The PDK used here is IHP SG13G2 with a modified .lib file: the timing, capacitance and power values were changed, while the .lef, .gds and wire RC files are unchanged. All results below are for the modified .lib, and differ from what the original PDK gives.

## config.mk

```make
export PLATFORM = ihp-sg13g2
export DESIGN_NAME = modulo_tabuleiro_batalha_param_flat
export DESIGN_NICKNAME = d
export VERILOG_FILES = /design/src/rtl/modulo_tabuleiro_batalha_param_if.sv /design/src/rtl/modulo_tabuleiro_batalha_param.sv /design/src/flat_wrapper.sv
export SDC_FILE = /design/constraint.sdc
export NUM_CORES = 1
export LEC_CHECK = 0
export BUFFER_PORTS_ARGS = -buffer_cell sg13g2_buf_2
export CORE_ASPECT_RATIO = 2
export CORE_MARGIN = 24
export CORE_UTILIZATION = 50
export CTS_CLUSTER_SIZE = 4
export DETAILED_ROUTE_END_ITERATION = 12
export LIB_FILES = /design/modified/sg13g2_stdcell_typ_1p20V_25C.lib
export MAX_ROUTING_LAYER = Metal4
export PLACE_DENSITY = 0.76
export SETUP_SLACK_MARGIN = 0.02
export SKIP_CTS_REPAIR_TIMING = 1
export SYNTH_ARGS = -nofsm -noshare
export SYNTH_HDL_FRONTEND = slang
export SYNTH_SLANG_ARGS = --single-unit
```

## constraint.sdc

```tcl
create_clock -name clk -period 2.6 [get_ports clk]
set_clock_uncertainty 0.2 [all_clocks]
set_input_delay 0.26 -clock clk [delete_from_list [all_inputs] [get_ports clk]]
set_output_delay 0.26 -clock clk [all_outputs]
set_load 0.1 [all_outputs]
```

## src/rtl/modulo_tabuleiro_batalha_param_if.sv

```systemverilog
// rtl/modulo_tabuleiro_batalha_param_if.sv - button/coordinate inputs and board/display outputs of the battleship controller
interface modulo_tabuleiro_batalha_param_if #(
  parameter int ROWS = 7,
  parameter int COLS = 5
);
  localparam int ROW_W = $clog2(ROWS);
  localparam int COL_W = $clog2(COLS);

  logic                   button_confirmation;
  logic                   button_clear;
  logic [ROW_W+COL_W-1:0] coord_at;
  logic [2:0]             status;
  logic [5:0]             hits;
  logic                   game_over;
  logic [COLS-1:0]        m_col;
  logic [ROWS-1:0]        m_line;
  logic [3:0]             out_digit;
  logic [3:0]             out_7seg_ac;

  modport master (
    output button_confirmation, button_clear, coord_at,
    input  status, hits, game_over, m_col, m_line, out_digit, out_7seg_ac
  );

  modport slave (
    input  button_confirmation, button_clear, coord_at,
    output status, hits, game_over, m_col, m_line, out_digit, out_7seg_ac
  );
endinterface

```

## src/rtl/modulo_tabuleiro_batalha_param.sv

```systemverilog
// rtl/modulo_tabuleiro_batalha_param.sv - battleship board controller with shot FSM, LED matrix scan and digit mux
module modulo_tabuleiro_batalha_param #(
  parameter int                   ROWS     = 7,
  parameter int                   COLS     = 5,
  parameter logic [ROWS*COLS-1:0] SHIP_MAP = '0,
  parameter int                   SCAN_DIV = 50000,
  parameter int                   BLINK_FR = 8
) (
  input logic                             clk,
  input logic                             clr,
  modulo_tabuleiro_batalha_param_if.slave bus
);
  localparam int ROW_W = $clog2(ROWS);
  localparam int COL_W = $clog2(COLS);
  localparam int DIV_W = $clog2(SCAN_DIV);
  localparam int FR_W  = $clog2(BLINK_FR) + 1;

  function automatic int count_ships(input logic [ROWS*COLS-1:0] m);
    int n;
    n = 0;
    for (int i = 0; i < ROWS * COLS; i++) n += int'(m[i]);
    return n;
  endfunction

  localparam int         SHIPS          = count_ships(SHIP_MAP);
  // With more ship cells than the 6-bit counter can hold the game can never end.
  localparam bit         OVER_REACHABLE = (SHIPS <= 63);
  localparam logic [5:0] SHIPS_6        = 6'(SHIPS);

  localparam logic [2:0] ST_READY   = 3'b000;
  localparam logic [2:0] ST_MISS    = 3'b001;
  localparam logic [2:0] ST_HIT     = 3'b010;
  localparam logic [2:0] ST_REPEAT  = 3'b011;
  localparam logic [2:0] ST_INVALID = 3'b100;
  localparam logic [2:0] ST_OVER    = 3'b101;

  typedef enum logic [1:0] {S_IDLE, S_CHECK, S_OVER} state_t;

  state_t                 state_q;
  logic                   conf_prev_q, clear_prev_q, conf_rise_q, clear_rise_q;
  logic [ROW_W-1:0]       crd_row_q;
  logic [COL_W-1:0]       crd_col_q;
  logic [ROWS*COLS-1:0]   shots_q;
  logic [5:0]             hits_q;
  logic [2:0]             status_q;
  logic                   game_over_q;

  logic                   cell_valid, cell_ship, cell_shot;
  logic [ROWS*COLS-1:0]   cell_mask;
  logic [5:0]             hits_new;

  // Decode the latched coordinate by matching real cells, so unused encodings stay invalid.
  always_comb begin
    cell_valid = 1'b0;
    cell_ship  = 1'b0;
    cell_shot  = 1'b0;
    cell_mask  = '0;
    for (int r = 0; r < ROWS; r++) begin
      for (int c = 0; c < COLS; c++) begin
        if (crd_row_q == ROW_W'(r) && crd_col_q == COL_W'(c)) begin
          cell_valid             = 1'b1;
          cell_ship              = SHIP_MAP[r*COLS+c];
          cell_shot              = shots_q[r*COLS+c];
          cell_mask[r*COLS+c]    = 1'b1;
        end
      end
    end
    hits_new = (cell_ship && hits_q != 6'd63) ? hits_q + 6'd1 : hits_q;
  end

  always_ff @(posedge clk) begin
    if (clr) begin
      state_q      <= S_IDLE;
      conf_prev_q  <= 1'b0;
      clear_prev_q <= 1'b0;
      conf_rise_q  <= 1'b0;
      clear_rise_q <= 1'b0;
      crd_row_q    <= '0;
      crd_col_q    <= '0;
      shots_q      <= '0;
      hits_q       <= '0;
      status_q     <= ST_READY;
      game_over_q  <= 1'b0;
    end else begin
      conf_prev_q  <= bus.button_confirmation;
      clear_prev_q <= bus.button_clear;
      conf_rise_q  <= bus.button_confirmation & ~conf_prev_q;
      clear_rise_q <= bus.button_clear & ~clear_prev_q;
      if (clear_rise_q) begin
        shots_q     <= '0;
        hits_q      <= '0;
        status_q    <= ST_READY;
        game_over_q <= 1'b0;
        state_q     <= S_IDLE;
      end else begin
        case (state_q)
          S_IDLE: begin
            if (conf_rise_q) begin
              crd_row_q <= bus.coord_at[ROW_W+COL_W-1:COL_W];
              crd_col_q <= bus.coord_at[COL_W-1:0];
              state_q   <= S_CHECK;
            end
          end
          S_CHECK: begin
            state_q <= S_IDLE;
            if (!cell_valid) begin
              status_q <= ST_INVALID;
            end else if (cell_shot) begin
              status_q <= ST_REPEAT;
            end else begin
              shots_q  <= shots_q | cell_mask;
              hits_q   <= hits_new;
              status_q <= cell_ship ? ST_HIT : ST_MISS;
              if (OVER_REACHABLE && hits_new == SHIPS_6) begin
                status_q    <= ST_OVER;
                game_over_q <= 1'b1;
                state_q     <= S_OVER;
              end
            end
          end
          default: ;
        endcase
      end
    end
  end

  logic [DIV_W-1:0] div_q;
  logic [COL_W-1:0] col_q;
  logic [1:0]       dig_q;
  logic [FR_W-1:0]  frame_q;
  logic             blink_q;
  logic [COLS-1:0]  m_col_q;
  logic [ROWS-1:0]  m_line_q, line_d;
  logic [3:0]       ac_q, digit_q, digit_d;
  logic             tick;

  assign tick = (div_q == DIV_W'(SCAN_DIV - 1));

  // Hit cells light steadily; miss cells follow the blink phase.
  always_comb begin
    line_d = '0;
    for (int r = 0; r < ROWS; r++)
      for (int c = 0; c < COLS; c++)
        if (col_q == COL_W'(c))
          line_d[r] = shots_q[r*COLS+c] & (SHIP_MAP[r*COLS+c] | blink_q);
  end

  always_comb begin
    case (dig_q)
      2'd0:    digit_d = {1'b0, status_q};
      2'd1:    digit_d = 4'(crd_row_q);
      2'd2:    digit_d = 4'(crd_col_q);
      default: digit_d = (hits_q > 6'd15) ? 4'hF : hits_q[3:0];
    endcase
  end

  always_ff @(posedge clk) begin
    if (clr) begin
      div_q    <= '0;
      col_q    <= '0;
      dig_q    <= '0;
      frame_q  <= '0;
      blink_q  <= 1'b0;
      m_col_q  <= COLS'(1);
      m_line_q <= '0;
      ac_q     <= 4'b1110;
      digit_q  <= 4'd0;
    end else begin
      div_q <= tick ? '0 : div_q + DIV_W'(1);
      if (tick) begin
        dig_q <= dig_q + 2'd1;
        if (col_q == COL_W'(COLS - 1)) begin
          col_q <= '0;
          if (frame_q == FR_W'(BLINK_FR - 1)) begin
            frame_q <= '0;
            blink_q <= ~blink_q;
          end else begin
            frame_q <= frame_q + FR_W'(1);
          end
        end else begin
          col_q <= col_q + COL_W'(1);
        end
      end
      m_col_q  <= COLS'(1) << col_q;
      m_line_q <= line_d;
      ac_q     <= ~(4'b0001 << dig_q);
      digit_q  <= digit_d;
    end
  end

  assign bus.status      = status_q;
  assign bus.hits        = hits_q;
  assign bus.game_over   = game_over_q;
  assign bus.m_col       = m_col_q;
  assign bus.m_line      = m_line_q;
  assign bus.out_digit   = digit_q;
  assign bus.out_7seg_ac = ac_q;
endmodule

```

## src/flat_wrapper.sv

```systemverilog
// flat-port wrapper written by rule: the top's interface ports become plain ports
module modulo_tabuleiro_batalha_param_flat 
#(
  parameter int                   ROWS     = 7,
  parameter int                   COLS     = 5,
  parameter logic [ROWS*COLS-1:0] SHIP_MAP = '0,
  parameter int                   SCAN_DIV = 50000,
  parameter int                   BLINK_FR = 8
)
  (clk, clr, bus_button_confirmation, bus_button_clear, bus_coord_at, bus_status, bus_hits, bus_game_over, bus_m_col, bus_m_line, bus_out_digit, bus_out_7seg_ac);
  modulo_tabuleiro_batalha_param_if #(.ROWS(ROWS), .COLS(COLS)) bus_i ();
  input logic clk;
  input logic clr;
  input wire logic [$bits(bus_i.button_confirmation)-1:0] bus_button_confirmation;
  input wire logic [$bits(bus_i.button_clear)-1:0] bus_button_clear;
  input wire logic [$bits(bus_i.coord_at)-1:0] bus_coord_at;
  output wire logic [$bits(bus_i.status)-1:0] bus_status;
  output wire logic [$bits(bus_i.hits)-1:0] bus_hits;
  output wire logic [$bits(bus_i.game_over)-1:0] bus_game_over;
  output wire logic [$bits(bus_i.m_col)-1:0] bus_m_col;
  output wire logic [$bits(bus_i.m_line)-1:0] bus_m_line;
  output wire logic [$bits(bus_i.out_digit)-1:0] bus_out_digit;
  output wire logic [$bits(bus_i.out_7seg_ac)-1:0] bus_out_7seg_ac;
  assign bus_i.button_confirmation = bus_button_confirmation;
  assign bus_i.button_clear = bus_button_clear;
  assign bus_i.coord_at = bus_coord_at;
  assign bus_status = bus_i.status;
  assign bus_hits = bus_i.hits;
  assign bus_game_over = bus_i.game_over;
  assign bus_m_col = bus_i.m_col;
  assign bus_m_line = bus_i.m_line;
  assign bus_out_digit = bus_i.out_digit;
  assign bus_out_7seg_ac = bus_i.out_7seg_ac;
  modulo_tabuleiro_batalha_param #(.ROWS(ROWS), .COLS(COLS), .SHIP_MAP(SHIP_MAP), .SCAN_DIV(SCAN_DIV), .BLINK_FR(BLINK_FR)) u_core (.clk(clk), .clr(clr), .bus(bus_i));
endmodule
```

## ihp-sg13g2_excerpts/config.mk

```make
# Excerpt of ihp-sg13g2/config.mk
# A value set with ?= is a default, which the design's own settings replace.
export DONT_USE_CELLS += \
sg13g2_lgcp_1 \
sg13g2_sighold \
sg13g2_slgcp_1 \
sg13g2_dfrbp_2
export MIN_ROUTING_LAYER    ?= Metal2
export MAX_ROUTING_LAYER    ?= Metal5
```

## ihp-sg13g2_excerpts/tech.lef

```lef
# Excerpt of ihp-sg13g2/lef/sg13g2_tech.lef
LAYER Metal1
  TYPE ROUTING ;
  DIRECTION HORIZONTAL ;
  PITCH 0.42 ;
  WIDTH 0.16 ;
END Metal1
LAYER Metal2
  TYPE ROUTING ;
  DIRECTION VERTICAL ;
  PITCH 0.48 ;
  WIDTH 0.20 ;
END Metal2
LAYER Metal3
  TYPE ROUTING ;
  DIRECTION HORIZONTAL ;
  PITCH 0.42 ;
  WIDTH 0.20 ;
END Metal3
LAYER Metal4
  TYPE ROUTING ;
  DIRECTION VERTICAL ;
  PITCH 0.48 ;
  WIDTH 0.20 ;
END Metal4
LAYER Metal5
  TYPE ROUTING ;
  DIRECTION HORIZONTAL ;
  PITCH 0.42 ;
  WIDTH 0.20 ;
END Metal5
# Excerpt of ihp-sg13g2/lef/sg13g2_stdcell.lef
SITE CoreSite
  CLASS CORE ;
  SIZE 0.48 BY 3.78 ;
END CoreSite
```

## ihp-sg13g2_excerpts/setRC.tcl

```tcl
# Excerpt of ihp-sg13g2/setRC.tcl
# kohm/um and pF/um, for estimates until the routed wires are extracted.
set_layer_rc -layer Metal2 -resistance 2.53519E-03 -capacitance 1.69121E-04
set_layer_rc -layer Metal3 -resistance 1.54329E-03 -capacitance 1.82832E-04
set_layer_rc -layer Metal4 -resistance 6.31424E-04 -capacitance 1.66454E-04
set_layer_rc -layer Metal5 -resistance 6.84051E-04 -capacitance 8.57431E-05
set_wire_rc -signal -resistance 2.07259E-03 -capacitance 1.73072E-04
set_wire_rc -clock -resistance 2.48603E-03 -capacitance 1.44812E-04
```

## ihp-sg13g2_excerpts/modified/cells.lib

```liberty
/* modified .lib: these are not the original PDK's values */
/* An excerpt, not the whole library; the values are the modified ones that the flow read. It holds,
   for a selection of cell families, the type with the most instances after synthesis of run 1. Some
   cells of the worst setup path after synthesis of run 1 are included. Delay tables are given for
   some arcs of that path, cut to the rows and columns near its slews and loads. Of an arc's
   conditions, only those that set its delay on the path are kept. The other tables are samples, cut
   to their first index points. Everything else is left out. */
/* /design/modified/sg13g2_stdcell_typ_1p20V_25C.lib (modified) */
library (sg13g2_stdcell_typ_1p20V_25C) {
  delay_model : table_lookup;
  capacitive_load_unit (1,pf);
  leakage_power_unit : "1pW";
  time_unit : "1ns";
  voltage_unit : "1V";
  input_threshold_pct_fall : 50;
  input_threshold_pct_rise : 50;
  nom_voltage : 1.2;
  output_threshold_pct_fall : 50;
  output_threshold_pct_rise : 50;
  slew_lower_threshold_pct_fall : 20;
  slew_lower_threshold_pct_rise : 20;
  slew_upper_threshold_pct_fall : 80;
  slew_upper_threshold_pct_rise : 80;
  power_lut_template (POWER_7x7ds1) {
    variable_1 : input_transition_time;
    variable_2 : total_output_net_capacitance;
  }
  lu_table_template (TIMING_DELAY_7x7ds1) {
    variable_1 : input_net_transition;
    variable_2 : total_output_net_capacitance;
  }
  power_lut_template (passive_POWER_7x1ds1) {
    variable_1 : input_transition_time;
  }
  cell (sg13g2_a21oi_1) {
    area : 9.072;
    cell_leakage_power : 99.595;
    pin (Y) {
      direction : "output";
      function : "!((A1*A2)+B1)";
    }
    pin (A1) {
      direction : "input";
      capacitance : 0.00274267;
      rise_capacitance : 0.00271719;
      fall_capacitance : 0.00276815;
    }
    pin (A2) {
      direction : "input";
      capacitance : 0.00277504;
      rise_capacitance : 0.0028172;
      fall_capacitance : 0.00273288;
    }
    pin (B1) {
      direction : "input";
      capacitance : 0.00261924;
      rise_capacitance : 0.00268341;
      fall_capacitance : 0.00255509;
    }
  }
  cell (sg13g2_a221oi_1) {
    area : 14.5152;
    pin (Y) {
      direction : "output";
      function : "!((A1*A2)+(B1*B2)+C1)";
      timing () {
        related_pin : "A1";
        timing_sense : negative_unate;
        timing_type : combinational;
        when : "(A2 * B1 * !B2 * !C1)";
        cell_rise (TIMING_DELAY_7x7ds1) {
          index_1 ("0.0186, 0.0966");
          index_2 ("0.001, 0.0234");
          values ( \
            "0.134555, 0.387261", \
            "0.170273, 0.425628" \
          );
        }
      }
    }
    pin (A1) {
      direction : "input";
      capacitance : 0.00269956;
      rise_capacitance : 0.00267654;
      fall_capacitance : 0.00272258;
    }
    pin (A2) {
      direction : "input";
      capacitance : 0.00273225;
      rise_capacitance : 0.00277619;
      fall_capacitance : 0.00268831;
    }
    pin (B1) {
      direction : "input";
      capacitance : 0.00266132;
      rise_capacitance : 0.00265375;
      fall_capacitance : 0.00266889;
    }
    pin (B2) {
      direction : "input";
      capacitance : 0.00274874;
      rise_capacitance : 0.00280758;
      fall_capacitance : 0.00268991;
    }
    pin (C1) {
      direction : "input";
      capacitance : 0.00259887;
      rise_capacitance : 0.00266937;
      fall_capacitance : 0.00252837;
    }
  }
  cell (sg13g2_and2_1) {
    area : 9.072;
    cell_leakage_power : 200.911;
    pin (X) {
      direction : "output";
      function : "(A*B)";
      timing () {
        related_pin : "A";
        timing_sense : positive_unate;
        timing_type : combinational;
        cell_rise (TIMING_DELAY_7x7ds1) {
          index_1 ("0.0186, 0.0966");
          index_2 ("0.001, 0.0234");
          values ( \
            "0.0649715, 0.13238", \
            "0.0965175, 0.16488" \
          );
        }
      }
    }
    pin (A) {
      direction : "input";
      capacitance : 0.00195777;
      rise_capacitance : 0.00195916;
      fall_capacitance : 0.00195637;
    }
    pin (B) {
      direction : "input";
      capacitance : 0.00195281;
      rise_capacitance : 0.00199391;
      fall_capacitance : 0.00191171;
    }
  }
  cell (sg13g2_buf_1) {
    area : 7.2576;
    cell_leakage_power : 148.928;
    pin (X) {
      direction : "output";
      function : "A";
    }
    pin (A) {
      direction : "input";
      capacitance : 0.00210495;
      rise_capacitance : 0.00213224;
      fall_capacitance : 0.00207767;
    }
  }
  cell (sg13g2_buf_8) {
    area : 23.5872;
    pin (X) {
      direction : "output";
      function : "A";
      timing () {
        related_pin : "A";
        timing_sense : positive_unate;
        timing_type : combinational;
        cell_fall (TIMING_DELAY_7x7ds1) {
          index_1 ("0.0186, 0.0966, 0.174");
          index_2 ("0.001, 0.1872");
          values ( \
            "0.0535847, 0.109296", \
            "0.0851683, 0.141908", \
            "0.106196, 0.164776" \
          );
        }
      }
    }
    pin (A) {
      direction : "input";
      capacitance : 0.00796618;
      rise_capacitance : 0.00809923;
      fall_capacitance : 0.00783313;
    }
  }
  cell (sg13g2_dfrbpq_1) {
    area : 48.9888;
    cell_leakage_power : 474.78;
    pin (Q) {
      direction : "output";
      function : "IQ";
      timing () {
        related_pin : "CLK";
        timing_sense : non_unate;
        timing_type : rising_edge;
        cell_rise (TIMING_DELAY_7x7ds1) {
          index_1 ("0.0186, 0.0966");
          index_2 ("0.001, 0.0234");
          values ( \
            "0.143807, 0.203832", \
            "0.178372, 0.238926" \
          );
        }
      }
    }
    pin (CLK) {
      direction : "input";
      capacitance : 0.00276968;
      rise_capacitance : 0.00296935;
      fall_capacitance : 0.00253673;
      internal_power () {
        rise_power (passive_POWER_7x1ds1) {
          index_1 ("0.0186, 0.0966, 0.174");
          values ( \
            "0.0121515, 0.0117266, 0.0117556" \
          );
        }
      }
    }
    pin (D) {
      direction : "input";
      capacitance : 0.00141962;
      rise_capacitance : 0.00140953;
      fall_capacitance : 0.00142972;
    }
    pin (RESET_B) {
      direction : "input";
      capacitance : 0.00508666;
      rise_capacitance : 0.00509659;
      fall_capacitance : 0.00507838;
    }
    ff (IQ,IQN) {
      clear : "RESET_B'";
      clocked_on : "CLK";
      next_state : "D";
    }
  }
  cell (sg13g2_inv_1) {
    area : 5.4432;
    cell_leakage_power : 57.9629;
    pin (Y) {
      direction : "output";
      function : "!(A)";
      timing () {
        related_pin : "A";
        timing_sense : negative_unate;
        timing_type : combinational;
        cell_rise (TIMING_DELAY_7x7ds1) {
          index_1 ("0.0186, 0.0966");
          index_2 ("0.001, 0.0234");
          values ( \
            "0.0220042, 0.0908397", \
            "0.0426217, 0.136296" \
          );
        }
      }
    }
    pin (A) {
      direction : "input";
      capacitance : 0.00232263;
      rise_capacitance : 0.00236455;
      fall_capacitance : 0.00228073;
    }
  }
  cell (sg13g2_mux2_1) {
    area : 18.144;
    cell_leakage_power : 211.852;
    pin (X) {
      direction : "output";
      function : "(!S*A0)+(S*A1)";
    }
    pin (A0) {
      direction : "input";
      capacitance : 0.00280836;
      rise_capacitance : 0.00285124;
      fall_capacitance : 0.00276546;
    }
    pin (A1) {
      direction : "input";
      capacitance : 0.00291346;
      rise_capacitance : 0.00295617;
      fall_capacitance : 0.00287074;
    }
    pin (S) {
      direction : "input";
      capacitance : 0.00510081;
      rise_capacitance : 0.00514756;
      fall_capacitance : 0.00505407;
    }
  }
  cell (sg13g2_mux2_2) {
    area : 19.9584;
    pin (X) {
      direction : "output";
      function : "(!S*A0)+(S*A1)";
      timing () {
        related_pin : "S";
        timing_sense : negative_unate;
        timing_type : combinational;
        when : "(A0 * !A1)";
        cell_fall (TIMING_DELAY_7x7ds1) {
          index_1 ("0.0186, 0.0966");
          index_2 ("0.001, 0.0468, 0.078");
          values ( \
            "0.215946, 0.322048, 0.373397", \
            "0.260978, 0.36742, 0.418504" \
          );
        }
      }
    }
    pin (A0) {
      direction : "input";
      capacitance : 0.0027998;
      rise_capacitance : 0.00283967;
      fall_capacitance : 0.00275993;
    }
    pin (A1) {
      direction : "input";
      capacitance : 0.00290402;
      rise_capacitance : 0.00294403;
      fall_capacitance : 0.00286402;
    }
    pin (S) {
      direction : "input";
      capacitance : 0.0050926;
      rise_capacitance : 0.00513949;
      fall_capacitance : 0.00504571;
    }
  }
  cell (sg13g2_nand2_1) {
    area : 7.2576;
    cell_leakage_power : 55.247;
    pin (Y) {
      direction : "output";
      function : "!(A*B)";
      timing () {
        related_pin : "A";
        timing_sense : negative_unate;
        timing_type : combinational;
        cell_rise (TIMING_DELAY_7x7ds1) {
          index_1 ("0.0186, 0.0966");
          index_2 ("0.001, 0.0234, 0.039");
          values ( \
            "0.0295334, 0.112918, 0.169125", \
            "0.0568173, 0.168367, 0.226578" \
          );
        }
      }
      internal_power () {
        related_pin : "B";
        rise_power (POWER_7x7ds1) {
          index_1 ("0.0186, 0.0966");
          index_2 ("0.001, 0.0234, 0.039");
          values ( \
            "0.00182224, 0.00196007, 0.00193701", \
            "0.00167973, 0.0018329, 0.00183776" \
          );
        }
      }
    }
    pin (A) {
      direction : "input";
      capacitance : 0.00259734;
      rise_capacitance : 0.00263488;
      fall_capacitance : 0.0025598;
    }
    pin (B) {
      direction : "input";
      capacitance : 0.00268031;
      rise_capacitance : 0.00278643;
      fall_capacitance : 0.00257418;
    }
  }
  cell (sg13g2_nor2_1) {
    area : 7.2576;
    cell_leakage_power : 109.459;
    pin (Y) {
      direction : "output";
      function : "!(A+B)";
      timing () {
        related_pin : "A";
        timing_sense : negative_unate;
        timing_type : combinational;
        cell_rise (TIMING_DELAY_7x7ds1) {
          index_1 ("0.0186, 0.0966");
          index_2 ("0.001, 0.0234");
          values ( \
            "0.0398505, 0.164271", \
            "0.0623301, 0.193838" \
          );
        }
      }
      internal_power () {
        related_pin : "B";
        rise_power (POWER_7x7ds1) {
          index_1 ("0.0186, 0.0966, 0.174");
          index_2 ("0.001, 0.0234, 0.039");
          values ( \
            "0.0023832, 0.00282896, 0.00283163", \
            "0.0022942, 0.00255872, 0.00259661", \
            "0.00245861, 0.00253512, 0.00255543" \
          );
        }
      }
    }
    pin (A) {
      direction : "input";
      capacitance : 0.00307109;
      rise_capacitance : 0.0030423;
      fall_capacitance : 0.00309987;
    }
    pin (B) {
      direction : "input";
      capacitance : 0.00294825;
      rise_capacitance : 0.0030227;
      fall_capacitance : 0.00287379;
    }
  }
  cell (sg13g2_o21ai_1) {
    area : 9.072;
    cell_leakage_power : 183.628;
    pin (Y) {
      direction : "output";
      function : "!((A1+A2)*B1)";
      timing () {
        related_pin : "B1";
        timing_sense : negative_unate;
        timing_type : combinational;
        when : "(!A1 * A2)";
        cell_fall (TIMING_DELAY_7x7ds1) {
          index_1 ("0.0966, 0.174, 0.3294");
          index_2 ("0.001, 0.0234");
          values ( \
            "0.0626088, 0.201184", \
            "0.0760749, 0.242363", \
            "0.0933038, 0.305861" \
          );
        }
      }
    }
    pin (A1) {
      direction : "input";
      capacitance : 0.00357384;
      rise_capacitance : 0.00367203;
      fall_capacitance : 0.00347566;
    }
    pin (A2) {
      direction : "input";
      capacitance : 0.00354104;
      rise_capacitance : 0.00373919;
      fall_capacitance : 0.00334288;
    }
    pin (B1) {
      direction : "input";
      capacitance : 0.00340221;
      rise_capacitance : 0.0034976;
      fall_capacitance : 0.00330682;
    }
  }
  cell (sg13g2_or2_1) {
    area : 9.072;
    cell_leakage_power : 110.299;
    pin (X) {
      direction : "output";
      function : "(A+B)";
      timing () {
        related_pin : "B";
        timing_sense : positive_unate;
        timing_type : combinational;
        cell_fall (TIMING_DELAY_7x7ds1) {
          index_1 ("0.0186, 0.0966");
          index_2 ("0.001, 0.0234, 0.039");
          values ( \
            "0.089457, 0.156827, 0.194117", \
            "0.122696, 0.190966, 0.228594" \
          );
        }
      }
    }
    pin (A) {
      direction : "input";
      capacitance : 0.00251812;
      rise_capacitance : 0.00250849;
      fall_capacitance : 0.00252775;
    }
    pin (B) {
      direction : "input";
      capacitance : 0.00234306;
      rise_capacitance : 0.00239594;
      fall_capacitance : 0.00229018;
    }
  }
  cell (sg13g2_tiehi) {
    area : 7.2576;
    cell_leakage_power : 57.4854;
    pin (L_HI) {
      direction : "output";
      function : "1";
    }
  }
  cell (sg13g2_xor2_1) {
    area : 14.5152;
    cell_leakage_power : 251.351;
    pin (X) {
      direction : "output";
      function : "(A^B)";
      timing () {
        related_pin : "A";
        timing_sense : non_unate;
        timing_type : combinational;
        cell_rise (TIMING_DELAY_7x7ds1) {
          index_1 ("0.0186, 0.0966");
          index_2 ("0.001, 0.0234, 0.039");
          values ( \
            "0.0687097, 0.22308, 0.328809", \
            "0.102187, 0.261807, 0.36788" \
          );
        }
      }
    }
    pin (A) {
      direction : "input";
      capacitance : 0.00471112;
      rise_capacitance : 0.00476719;
      fall_capacitance : 0.00465504;
    }
    pin (B) {
      direction : "input";
      capacitance : 0.0042112;
      rise_capacitance : 0.00427775;
      fall_capacitance : 0.00414465;
    }
  }
}
```

(results with the modified .lib)
# --- Word level (Yosys, flattened, before mapping) ---
# Index checks and enable logic that the tools add are counted.
op_classes:
  n_addsub: 4
  eq_ne: 20
  n_shift: 2
  mux: 148
  bitwise_logic: 44
  n_reduce_logical: 48
ops:
  columns: ["cell", "n"]
  rows:
  - ["two-way mux 1 bit", 139]
  - ["AND 1 bit", 37]
  - ["logical AND 1 bit", 35]
  - ["bitwise OR 35 bit", 1]
  - ["== test 3 x 2 -> 1 bit (second input constant)", 6]
  - ["adder 16 x 1 -> 16 bit (second input constant)", 1]
  - ["== test 16 bit (second input constant)", 1]
  - ["== test 3 bit (second input constant)", 5]
  - ["== test 3 x 1 -> 1 bit (second input constant)", 3]
  - ["logical NOT 3 bit", 3]
  - ["two-way mux 3 bit", 3]
  - ["case mux 3 bit (3 select lines)", 1]
  - ["AND reduction 3 bit", 3]
  - ["two-way mux 2 bit", 3]
  - ["inverter 1 bit", 5]
  - ["<< shifter 1 x 3 -> 5 bit (first input constant)", 1]
  - ["adder 4 x 1 -> 4 bit (second input constant)", 1]
  - ["== test 2 x 1 -> 1 bit (second input constant)", 2]
  - ["== test 4 x 3 -> 1 bit (second input constant)", 1]
  - ["logical NOT 2 bit", 2]
  - ["two-way mux 4 bit", 1]
  - ["inverter 4 bit", 1]
  - ["case mux 2 bit (2 select lines)", 1]
  - ["AND reduction 2 bit", 2]
  - ["other kinds (7)", 8]
word_totals:
  reg_bits: 97
  output_inout_bits: 30
  elab_cells: 285

# --- Depth between registers and ports, before layout ---
# Gate-level depths: netlist of run 1.
depth:
  depth_word: 40
  depth_mapped: 11
  ltp_nobuf: 6

# --- Worst setup path before layout of run 1 ---
# Ideal clock, no wire load.
synth_path:
  path_kind: "register to register"
  from: "reg u_core.crd_row_q[1]"
  to: "reg u_core.shots_q[21]"
  t_arrival_ns: 1.268
  required_time_ns: 2.275
  slack_ns: 1.007
  path_stages_with_launch: 10
  path_buffers: 3
  path_cell_list: "dfrbpq_1 buf_8 mux2_2 mux2_1 a221oi_1 o21ai_1 or2_1 buf_8 buf_2 o21ai_1"
synth_via:
  elab_chain_cells: 39
  elab_cells_between_ends: 116
  classes_between: "eq/ne (6); mux (71); bitwise (2); reduce/logical (37)"
synth_lines:
  columns: ["element", "line", "source"]
  rows:
  - ["start: declaration", "modulo_tabuleiro_batalha_param.sv:41", "logic [ROW_W-1:0] crd_row_q;"]
  - ["start signal: assignment", "modulo_tabuleiro_batalha_param.sv:99", "crd_row_q <= bus.coord_at[ROW_W+COL_W-1:COL_W];"]
  - ["logical NOT 3 bit", "modulo_tabuleiro_batalha_param.sv:60", "if (crd_row_q == ROW_W'(r) && crd_col_q == COL_W'(c)) begin"]
  - ["logical AND 1 bit", "modulo_tabuleiro_batalha_param.sv:60", null]
  - ["two-way mux 1 bit (35 in series)", "modulo_tabuleiro_batalha_param.sv:60", null]
  - ["inverter 1 bit (no line)", null, null]
  - ["AND reduction 3 bit (no line)", null, null]
  - ["end signal: assignment", "modulo_tabuleiro_batalha_param.sv:111", "shots_q <= shots_q | cell_mask;"]
  - ["end: declaration", "modulo_tabuleiro_batalha_param.sv:43", "logic [ROWS*COLS-1:0] shots_q;"]
# Several ways; a longest one is shown, not always the timed one.
# A chain may end at the register's enable or synchronous reset.

# --- Worst setup path in the final report of run 1 ---
layout_path:
  from: "reg u_core.crd_row_q[1]"
  to: "reg u_core.shots_q[19]"
# The elaborated chain is that of the path after synthesis.

# --- The excerpt's cells in the synthesized netlist of run 1 ---
synth_cells_by_type:
  columns: ["cell", "n", "total_area_um2"]
  rows:
  - ["dfrbpq_1", 96, 4702.9]
  - ["nor2_1", 57, 413.7]
  - ["nand2_1", 45, 326.6]
  - ["o21ai_1", 35, 317.5]
  - ["buf_1", 29, 210.5]
  - ["a21oi_1", 26, 235.9]
  - ["inv_1", 26, 141.5]
  - ["mux2_1", 15, 272.2]
  - ["and2_1", 15, 136.1]
  - ["buf_8", 13, 306.6]
  - ["xor2_1", 11, 159.7]
  - ["or2_1", 6, 54.4]
  - ["a221oi_1", 5, 72.6]
  - ["mux2_2", 2, 39.9]
  - ["tiehi", 1, 7.3]
  - ["types not in the excerpt (23)", 148, 1755.8]
  - ["total", 530, 9153.2]

# --- Cell delays on the worst setup path before layout of run 1 ---
# Ideal clock, no wire load.
synth_path_start:
  path_kind: "register to register"
  launch_clock_arrival_ns: 0.0000
synth_arcs:
  columns: ["cell", "pins", "edge_in_out", "in_slew_ns", "output_load_pF", "cell_delay_ns", "out_arrival_ns"]
  rows:
  - ["dfrbpq_1", "CLK to Q", "rise to rise", 0.0000, 0.0081, 0.1546, 0.1546]
  - ["buf_8", "A to X", "rise to rise", 0.0408, 0.0235, 0.0642, 0.2187]
  - ["mux2_2", "S to X", "rise to fall", 0.0223, 0.0028, 0.2222, 0.4409]
  - ["mux2_1", "A0 to X", "fall to fall", 0.0492, 0.0027, 0.1557, 0.5966]
  - ["a221oi_1", "A1 to Y", "fall to rise", 0.0472, 0.0035, 0.1759, 0.7726]
  - ["o21ai_1", "B1 to Y", "rise to fall", 0.1428, 0.0052, 0.0995, 0.8720]
  - ["or2_1", "B to X", "fall to fall", 0.0772, 0.0078, 0.1352, 1.0072]
  - ["buf_8", "A to X", "fall to fall", 0.0445, 0.0161, 0.0686, 1.0759]
  - ["buf_2", "A to X", "fall to fall", 0.0192, 0.0348, 0.0907, 1.1665]
  - ["o21ai_1", "A1 to Y", "fall to rise", 0.0549, 0.0014, 0.1013, 1.2678]
synth_capture:
  t_arrival_ns: 1.2678
  required_time_ns: 2.2752
  slack_ns: 1.0074

(results with the modified .lib)
==> flow_summary.json, run 1 <==
{
  "grt_use_total_pct": 9.66,
  "die_area_mm2": 0.0344,
  "cts_root_buf": "buf_8",
  "fmax_mhz": 470,
  "grt_pass1_vias": 3976,
  "r2r_slack_ns": 0.47,
  "io_pins": 40,
  "avgViaCountPerCell": 6.19,
  "drive_gt1_share_pct": 9.09,
  "fin_crit_ns": 2.13,
  "syn_area_mm2": 0.00915,
  "route.metal4.wl_um": 1810,
  "final_antenna_net_count": 0,
  "die_y_um": 239,
  "globalplace.congestion": 0.603,
  "final_nets": 683,
  "cts_buffers": 17,
  "grt_pass1_wl_um": 26700,
  "synth_seq_cells": 96,
  "drv_slew": 0,
  "ys_warn_count": 1,
  "io_buffer_count": 32,
  "cp.arrival_ns": 2.03,
  "r2r-end": "u_core.shots_q[19]",
  "hold_class": "flop to flop",
  "num_vias": 4155,
  "drc": 0,
  "wl_um": 17200,
  "tritoncts": "done",
  "finalSetupTns_ns": 0,
  "cts.path.max_buffers": 2,
  "p_per_area_mw_per_mm2": 332,
  "slew_headroom_pct": 84.5,
  "required_ns": 2.51,
  "dr_wl_metal3_um": 5870,
  "h-tree-depth": 4,
  "area_growth_pct": 16.3,
  "hold_viol": 0,
  "min_to": "u_core.clear_rise_q",
  "synth_flop_cell": "dfrbpq_1",
  "setup_viol": 0,
  "core-area_mm2": 0.0177,
  "ff2ff_path_depth": 11,
  "violations": "fanout limit",
  "overflow": 0,
  "worst_slew_pin_slew_ns": 0.389,
  "critPathCaptureType": "flop",
  "placed_cells_incl_taps": 651,
  "start_util_pct": 51.7,
  "antenna_found_initial": 0,
  "crit_fanout": 8,
  "syn_area_per_cell_um2": 17.3,
  "wire_per_inst_um": 25.7,
  "antenna-diode-count": 0,
  "hpwl_um": 13600,
  "metal2Wirelength_um": 9550,
  "r2r-start": "u_core.crd_row_q[1]",
  "num_rows": 49,
  "leakage_nw": 504,
  "drt-pass1-iter-count": 6,
  "drtIter0Drc": 433,
  "finalCritPeriodShare_pct": 81.8,
  "drv_fanout": 1,
  "netlist_instances": 530,
  "drv_cap": 0,
  "peakVddDrop_uv": 4080,
  "stdcell_count": 671,
  "ys_types": 38,
  "die_w_um": 144,
  "outcome": "complete, but fails checks",
  "yosysSeqAreaShare_pct": 51.4,
  "fin_util_pct": 60.2,
  "crit_type": "flop to flop",
  "cts_sinks": 96,
  "grt_max_degree": 17,
  "holdCritStartpoint": "u_core.clear_prev_q",
  "clk_pin_slew_ns": 0.02,
  "holdPathStages": 1,
  "start_kind": "flop",
  "taps": 0,
  "grt_setup_unrepaired": "false",
  "worstSkewPairLatency_ns": 0.24
}
## stage by stage
stage / power, W / worst slack [ns] / hold slack [ns] / cell area (um2)
floorplan: 0.00236 / 1.01 / -0.00277 / 9890
global placement: 0.00237 / 0.597 / -0.000675 / 9850
detailed placement: 0.00238 / 0.538 / 0.0134 / 9850
CTS: 0.00355 / 0.518 / -0.0591 / 10600
global route: 0.00362 / 0.369 / 0.00911 / 10600
finish: 0.00353 / 0.473 / 0.0163 / 10600
## layout make-up
class	count	area (um2)
Fill cell	922	7040
Sequential cell	96	4700
Multi-Input combinational cell	351	3650
Clock buffer	17	749
Tie cell	103	748
Timing Repair Buffer	76	640
Inverter	28	156
## how the worst max path moves through the flow
| stage | startpoint | end | depth (start not counted) |
|---|---|---|---|
| after floorplan | u_core.crd_row_q[1] | u_core.shots_q[21] | 9 |
| after global placement | u_core.crd_row_q[1] | u_core.bus.game_over | 9 |
| after detailed placement | u_core.crd_row_q[1] | u_core.shots_q[19] | 11 |
| after CTS | u_core.crd_row_q[1] | u_core.shots_q[19] | 11 |
| after global routing | u_core.crd_row_q[1] | u_core.shots_q[19] | 11 |
| final | u_core.crd_row_q[1] | u_core.shots_q[19] | 11 |
## per-layer routing
layer	vias up	share of wire [%]	track usage, %
Metal4	0	10	0.679
Metal2	1871	55	20.4
Metal3	228	34	8.21
Metal1	2056	-	-
Metal5	-	0	-
## where the power goes
part	switching [W]	internal (W)
Sequential	0.00000914	0.00221
Clock	0.000415	0.000750
Combinational	0.000109	0.0000359
Total	0.000533	0.00300
## cells by family (layout without fill, tap and decap cells)
family,count (synthesis),after routing,synth area share [%]
xor+xnor,21,21,3.33
mux,23,23,5.91
buf+inv,81,121,8.56
simple gates,226,226,22.0
other cells,2,103,0.159
compound gates,81,81,8.66
flops,96,96,51.4
## cells in the final DEF, fill, tap and decap left out, types with 3 or more instances in the layout
cell type / synthesis / routed
dfrbpq_1: 96 / 96
tiehi: 1 / 96
nor2_1: 57 / 57
nand2_1: 45 / 45
buf_1: 29 / 39
o21ai_1: 35 / 35
buf_2: 9 / 34
a21oi_1: 26 / 26
inv_1: 26 / 26
nand4_1: 23 / 23
nand3_1: 21 / 21
buf_16: 0 / 16
and2_1: 15 / 15
mux2_1: 15 / 15
a22oi_1: 13 / 13
nand2b_1: 12 / 12
xor2_1: 11 / 11
nor2b_1: 10 / 10
nor3_1: 10 / 10
xnor2_1: 10 / 10
tielo: 1 / 7
or2_1: 6 / 6
nand3b_1: 6 / 6
and4_1: 6 / 6
mux4_1: 6 / 6
a221oi_1: 5 / 5
and3_1: 4 / 4
nor2_2: 3 / 3
nor4_1: 3 / 3
dlygate4sd3_1: 0 / 3
## critical path: stages, from the launching register on
cell and delay [ns]:
dfrbpq_1 0.18, buf_1 0.15, buf_1 0.16, buf_1 0.14
nor2b_1 0.05, mux2_1 0.16, a221oi_1 0.19, o21ai_1 0.13
or2_1 0.23, buf_1 0.16, buf_1 0.13, o21ai_1 0.12
## sequential cells by signal, indices dropped and copies added (netlist names)
name,flops
u_core.dig_q,2
u_core.crd_row_q,3
u_core.bus.out_7seg_ac,4
u_core.clear_prev_q,1
u_core.bus.out_digit,3
u_core.frame_q,4
u_core.bus.m_line,7
u_core.bus.m_col,5
u_core.blink_q,1
u_core.col_q,3
u_core.clear_rise_q,1
u_core.crd_col_q,3
u_core.bus.game_over,1
u_core.state_q,2
u_core.shots_q,35
u_core.bus.status,3
u_core.conf_prev_q,1
u_core.conf_rise_q,1
u_core.div_q,16
## synthesized netlist by cell type (all sizes together) (15+ instances only)
cell type / number / share of area [%]
nand2: 45 / 3.6
nand4: 23 / 2.7
nand3: 21 / 2.1
mux2: 17 / 3.4
and2: 15 / 1.5
a21oi: 26 / 2.6
o21ai: 35 / 3.5
dfrbpq: 96 / 51
buf: 53 / 6.9
nor2: 60 / 4.9
inv: 28 / 1.7
(Power assumes the default switching activity.)
==> inputs of run 2 (changes only) <==
Settings changed: PLACE_DENSITY 0.76 to 0.79.
Clock period 2.6 ns to 1.8 ns, I/O delays scaled along.
(results with the modified .lib)
==> flow_summary.json, run 2 (synthesis gave the netlist of run 1 again) <==
{
  "crit_type": "flop to flop",
  "worst_slew_pin_slew_ns": 0.342,
  "drv_slew": 0,
  "drt-pass1-iter-count": 5,
  "overflow": 0,
  "crit_chain": "mux2_1 -> mux2_1 -> a221oi_1 -> and4_2 -> buf_8 -> nand3_1 -> a21oi_1",
  "taps": 0,
  "seqPwrFrac_pct": 62.7,
  "p_per_area_mw_per_mm2": 467,
  "final_cell_area_mm2": 0.0110,
  "layout_setup_ws_ns": -0.0133,
  "leakage_nw": 498,
  "max_stage_delay_ns": 0.28,
  "metal2Wirelength_um": 10300,
  "hold_class": "flop to flop",
  "grt_use_total_pct": 10.1,
  "final_cell_mix": "tiehi, dfrbpq_1, nor2_1",
  "tritoncts": "done",
  "path_common_cell": "mux2_1",
  "start_util_pct": 51.7,
  "grt_setup_unrepaired": "true",
  "finalCritPeriodShare_pct": 101,
  "peakVddDrop_uv": 12700,
  "fin_crit_ns": 1.81,
  "h-tree-depth": 4,
  "wl_um": 18400,
  "final_antenna_net_count": 0,
  "route.metal4.wl_um": 1990,
  "num_vias": 4395,
  "sw_frac_of_total_pct": 15.2,
  "outcome": "complete, but fails checks",
  "critPathCaptureType": "flop",
  "area_growth_pct": 19.8,
  "cts_root_buf": "buf_8",
  "avgViaCountPerCell": 6.29,
  "required_ns": 1.71,
  "cts.path.max_buffers": 2,
  "globalplace.congestion": 0.647,
  "pwr-share-comb_pct": 4.5,
  "internal-power_w": 0.00435,
  "hold_viol": 0,
  "drtIter0Drc": 300,
  "io_buffer_count": 32,
  "start_kind": "flop",
  "die_w_um": 144,
  "largest-register": "u_core.shots_q",
  "cts_sinks": 96,
  "stdcell_count": 699,
  "cp_top_family": "simple AND/OR/NAND/NOR gates",
  "grt_pass1_wl_um": 28000,
  "setup_viol": 3,
  "hpwl_um": 14300,
  "core-area_mm2": 0.0177,
  "crit_buf_inv": 1,
  "antenna_found_initial": 0,
  "fmax_mhz": 551,
  "place_ws_ns": -0.000227,
  "io_pins": 40,
  "r2r_slack_ns": -0.01,
  "p_total_w": 0.00513,
  "fin_util_pct": 62.0,
  "final_nets": 711,
  "drive_gt1_share_pct": 11.9,
  "drv_cap": 0,
  "final_common_cell": "tiehi",
  "drv_fanout": 1,
  "die_area_mm2": 0.0344,
  "p_clk_share_pct": 32.9,
  "cp.arrival_ns": 1.72,
  "place_area_mm2": 0.0101,
  "drc": 0,
  "grt_max_degree": 17,
  "grt_pass1_vias": 4071,
  "num_rows": 49,
  "violations": "fanout limit, setup timing",
  "placed_cells_incl_taps": 675,
  "crit_fanout": 8,
  "largest_reg_flops": 35,
  "dr_wl_metal3_um": 6100,
  "slew_headroom_pct": 86.4,
  "wire_per_inst_um": 26.4,
  "die_y_um": 239,
  "antenna-diode-count": 0,
  "p_sw_w": 0.000780,
  "cp_slowest_cell": "and4_2",
  "worstSkewPairLatency_ns": 0.24,
  "clk_pin_slew_ns": 0.02,
  "cts_buffers": 17
}
==> run 2: area by class of cell <==
cell class | count | area [um2]
Fill cell | 878 | 6730
Sequential cell | 96 | 4710
Inverter | 28 | 156
Tie cell | 103 | 748
Multi-Input combinational cell | 351 | 3660
Clock buffer | 17 | 749
Timing Repair Buffer | 104 | 949
==> run 2: final timing paths <==
| path | from | end | cells after the start |
|---|---|---|---|
| worst max register to register | u_core.crd_row_q[1] | u_core.shots_q[17] | 7 |
| worst min register to register | u_core.conf_prev_q | u_core.conf_rise_q | 1 |
| worst max-delay path | u_core.crd_row_q[1] | u_core.shots_q[17] | 7 |
| worst min-delay path | u_core.conf_prev_q | u_core.conf_rise_q | 1 |
==> run 2: power groups by stage <==
stage / Combinational (W) / Sequential, W / Clock (W)
detailed placement: 0.000210 / 0.00323 / 0
global placement: 0.000207 / 0.00323 / 0
finish: 0.000229 / 0.00321 / 0.00168
CTS: 0.000211 / 0.00321 / 0.00170
global route: 0.000249 / 0.00321 / 0.00178
floorplan: 0.000165 / 0.00324 / 0
==> run 2: metrics by stage <==
step	hold slack [ns]	TNS, ns
final	0.0114	-0.0187
after global routing	0.0212	-0.536
after CTS	-0.132	0
after detailed placement	0.00969	-0.000227
after global placement	0.00107	0
after floorplan	-0.00277	0
==> run 2: worst reg2reg max path, delay by kind of cell (launching register included) <==
family / cells / stage delay, ns
buffers and inverters: 1 / 0.10
AO/OA/AOI/OAI: 2 / 0.40
multiplexers: 2 / 0.40
AND/OR/NAND/NOR: 2 / 0.43
flip-flops: 1 / 0.18
==> run 2: per-layer routing <==
layer   share of wire, %  GRT usage (%)  up-vias
Metal4                11          0.810        0
Metal5                 0              -        -
Metal2                56           21.7     2002
Metal1                 -              -     2117
Metal3                33           8.36      276
==> inputs of run 3 (changes only) <==
Settings changed: PLACE_DENSITY 0.79 to 0.76.
Clock period 1.8 ns to 2.2 ns, I/O delays scaled along.
(results with the modified .lib)
==> flow_summary.json, run 3 (synthesis gave the netlist of run 1 again) <==
{
  "fmax_mhz": 498,
  "wl_um": 17400,
  "drtIter0Drc": 311,
  "leakage_nw": 501,
  "worstSkewPairLatency_ns": 0.24,
  "fin_crit_ns": 2.01,
  "final_antenna_net_count": 0,
  "tritoncts": "done",
  "globalplace.congestion": 0.622,
  "core-area_mm2": 0.0177,
  "io_buffer_count": 32,
  "start_kind": "flop",
  "critPathCaptureType": "flop",
  "multi_input_area_mm2": 0.00365,
  "final_nets": 692,
  "grt_pass1_vias": 3990,
  "cp.depth": 10,
  "cp_top_family": "compound AO/OA/AOI/OAI gates",
  "die_y_um": 239,
  "overflow": 0,
  "max_stage_delay_ns": 0.29,
  "cts_buffers": 17,
  "wire_per_inst_um": 25.6,
  "cts.path.max_buffers": 2,
  "final_cell_area_mm2": 0.0107,
  "crit_type": "flop to flop",
  "num_vias": 4139,
  "holdPathStages": 1,
  "cp_slowest_cell": "a221oi_1",
  "grt_setup_unrepaired": "false",
  "drv_cap": 0,
  "largest_reg_flops": 35,
  "die_w_um": 144,
  "outcome": "complete, but fails checks",
  "drv_fanout": 1,
  "crit_buf_inv": 4,
  "fin_util_pct": 60.6,
  "finalCritPeriodShare_pct": 91.4,
  "grt_use_total_pct": 9.84,
  "ff2ff_path_depth": 10,
  "cp.arrival_ns": 1.92,
  "place_area_mm2": 0.00988,
  "required_ns": 2.11,
  "crit_chain": "buf_2 -> buf_1 -> nand2b_1 -> o21ai_1 -> a221oi_1 -> o21ai_1 -> or2_2 -> buf_1 -> buf_1 -> o21ai_1",
  "area_growth_pct": 17.2,
  "violations": "fanout limit",
  "peakVddDrop_uv": 2980,
  "clk_pin_slew_ns": 0.02,
  "drive_gt1_share_pct": 9.12,
  "slew_headroom_pct": 83.6,
  "finalSetupTns_ns": 0,
  "hold_class": "flop to flop",
  "setup_viol": 0,
  "hpwl_um": 13600,
  "grt_max_degree": 17,
  "drv_slew": 0,
  "die_area_mm2": 0.0344,
  "stdcell_count": 680,
  "grt_pass1_wl_um": 27000,
  "fill_cells": 903,
  "drc": 0,
  "io_pins": 40,
  "placed_cells_incl_taps": 656,
  "h-tree-depth": 4,
  "cts_sinks": 96,
  "antenna-diode-count": 0,
  "worst_slew_pin_slew_ns": 0.412,
  "p_per_area_mw_per_mm2": 390,
  "final_cell_mix": "dfrbpq_1, tiehi, nor2_1",
  "register_area_mm2": 0.00470,
  "crit_fanout": 8,
  "drt-pass1-iter-count": 4,
  "start_util_pct": 51.7,
  "hold_viol": 0,
  "avgViaCountPerCell": 6.09,
  "taps": 0,
  "antenna_found_initial": 0,
  "num_rows": 49,
  "largest-register": "u_core.shots_q",
  "cts_root_buf": "buf_8"
}
## run 3: layout make-up
cell class	count	share of cell area, %
multi-input combinational	351	34.1
sequential	96	43.9
inverter	28	1.45
clock buffer	17	6.99
timing repair buffer	85	6.67
tie	103	6.97
## run 3: report_power, final
| part | total (W) | internal (W) | switching [W] |
|---|---|---|---|
| clock | 0.00138 | 0.000887 | 0.000496 |
| combinational | 0.000176 | 0.0000440 | 0.000131 |
| sequential | 0.00263 | 0.00262 | 0.0000115 |
| total | 0.00419 | 0.00355 | 0.000639 |
## run 3: per-layer routing
metal   track usage [%]  routed length, um
Metal4            0.431               1420
Metal5                -                  0
Metal2             21.1              10000
Metal3             8.34               5960
## run 3: path summary, 6_finish.rpt
path / end / slack [ns] / start
max: u_core.bus.status[2] / 0.19 / u_core.crd_row_q[1]
min: u_core.conf_rise_q / 0.007 / u_core.conf_prev_q
max reg2reg: u_core.bus.status[2] / 0.19 / u_core.crd_row_q[1]
min reg2reg: u_core.conf_rise_q / 0.007 / u_core.conf_prev_q
## run 3: stage by stage
stage | hold slack (ns) | power (W) | setup slack, ns
global placement | -0.000315 | 0.00281 | 0.228
global route | 0.00910 | 0.00428 | 0.0352
CTS | -0.0926 | 0.00419 | 0.102
finish | 0.00695 | 0.00419 | 0.190
detailed placement | 0.00222 | 0.00281 | 0.157
floorplan | -0.00277 | 0.00279 | 0.607
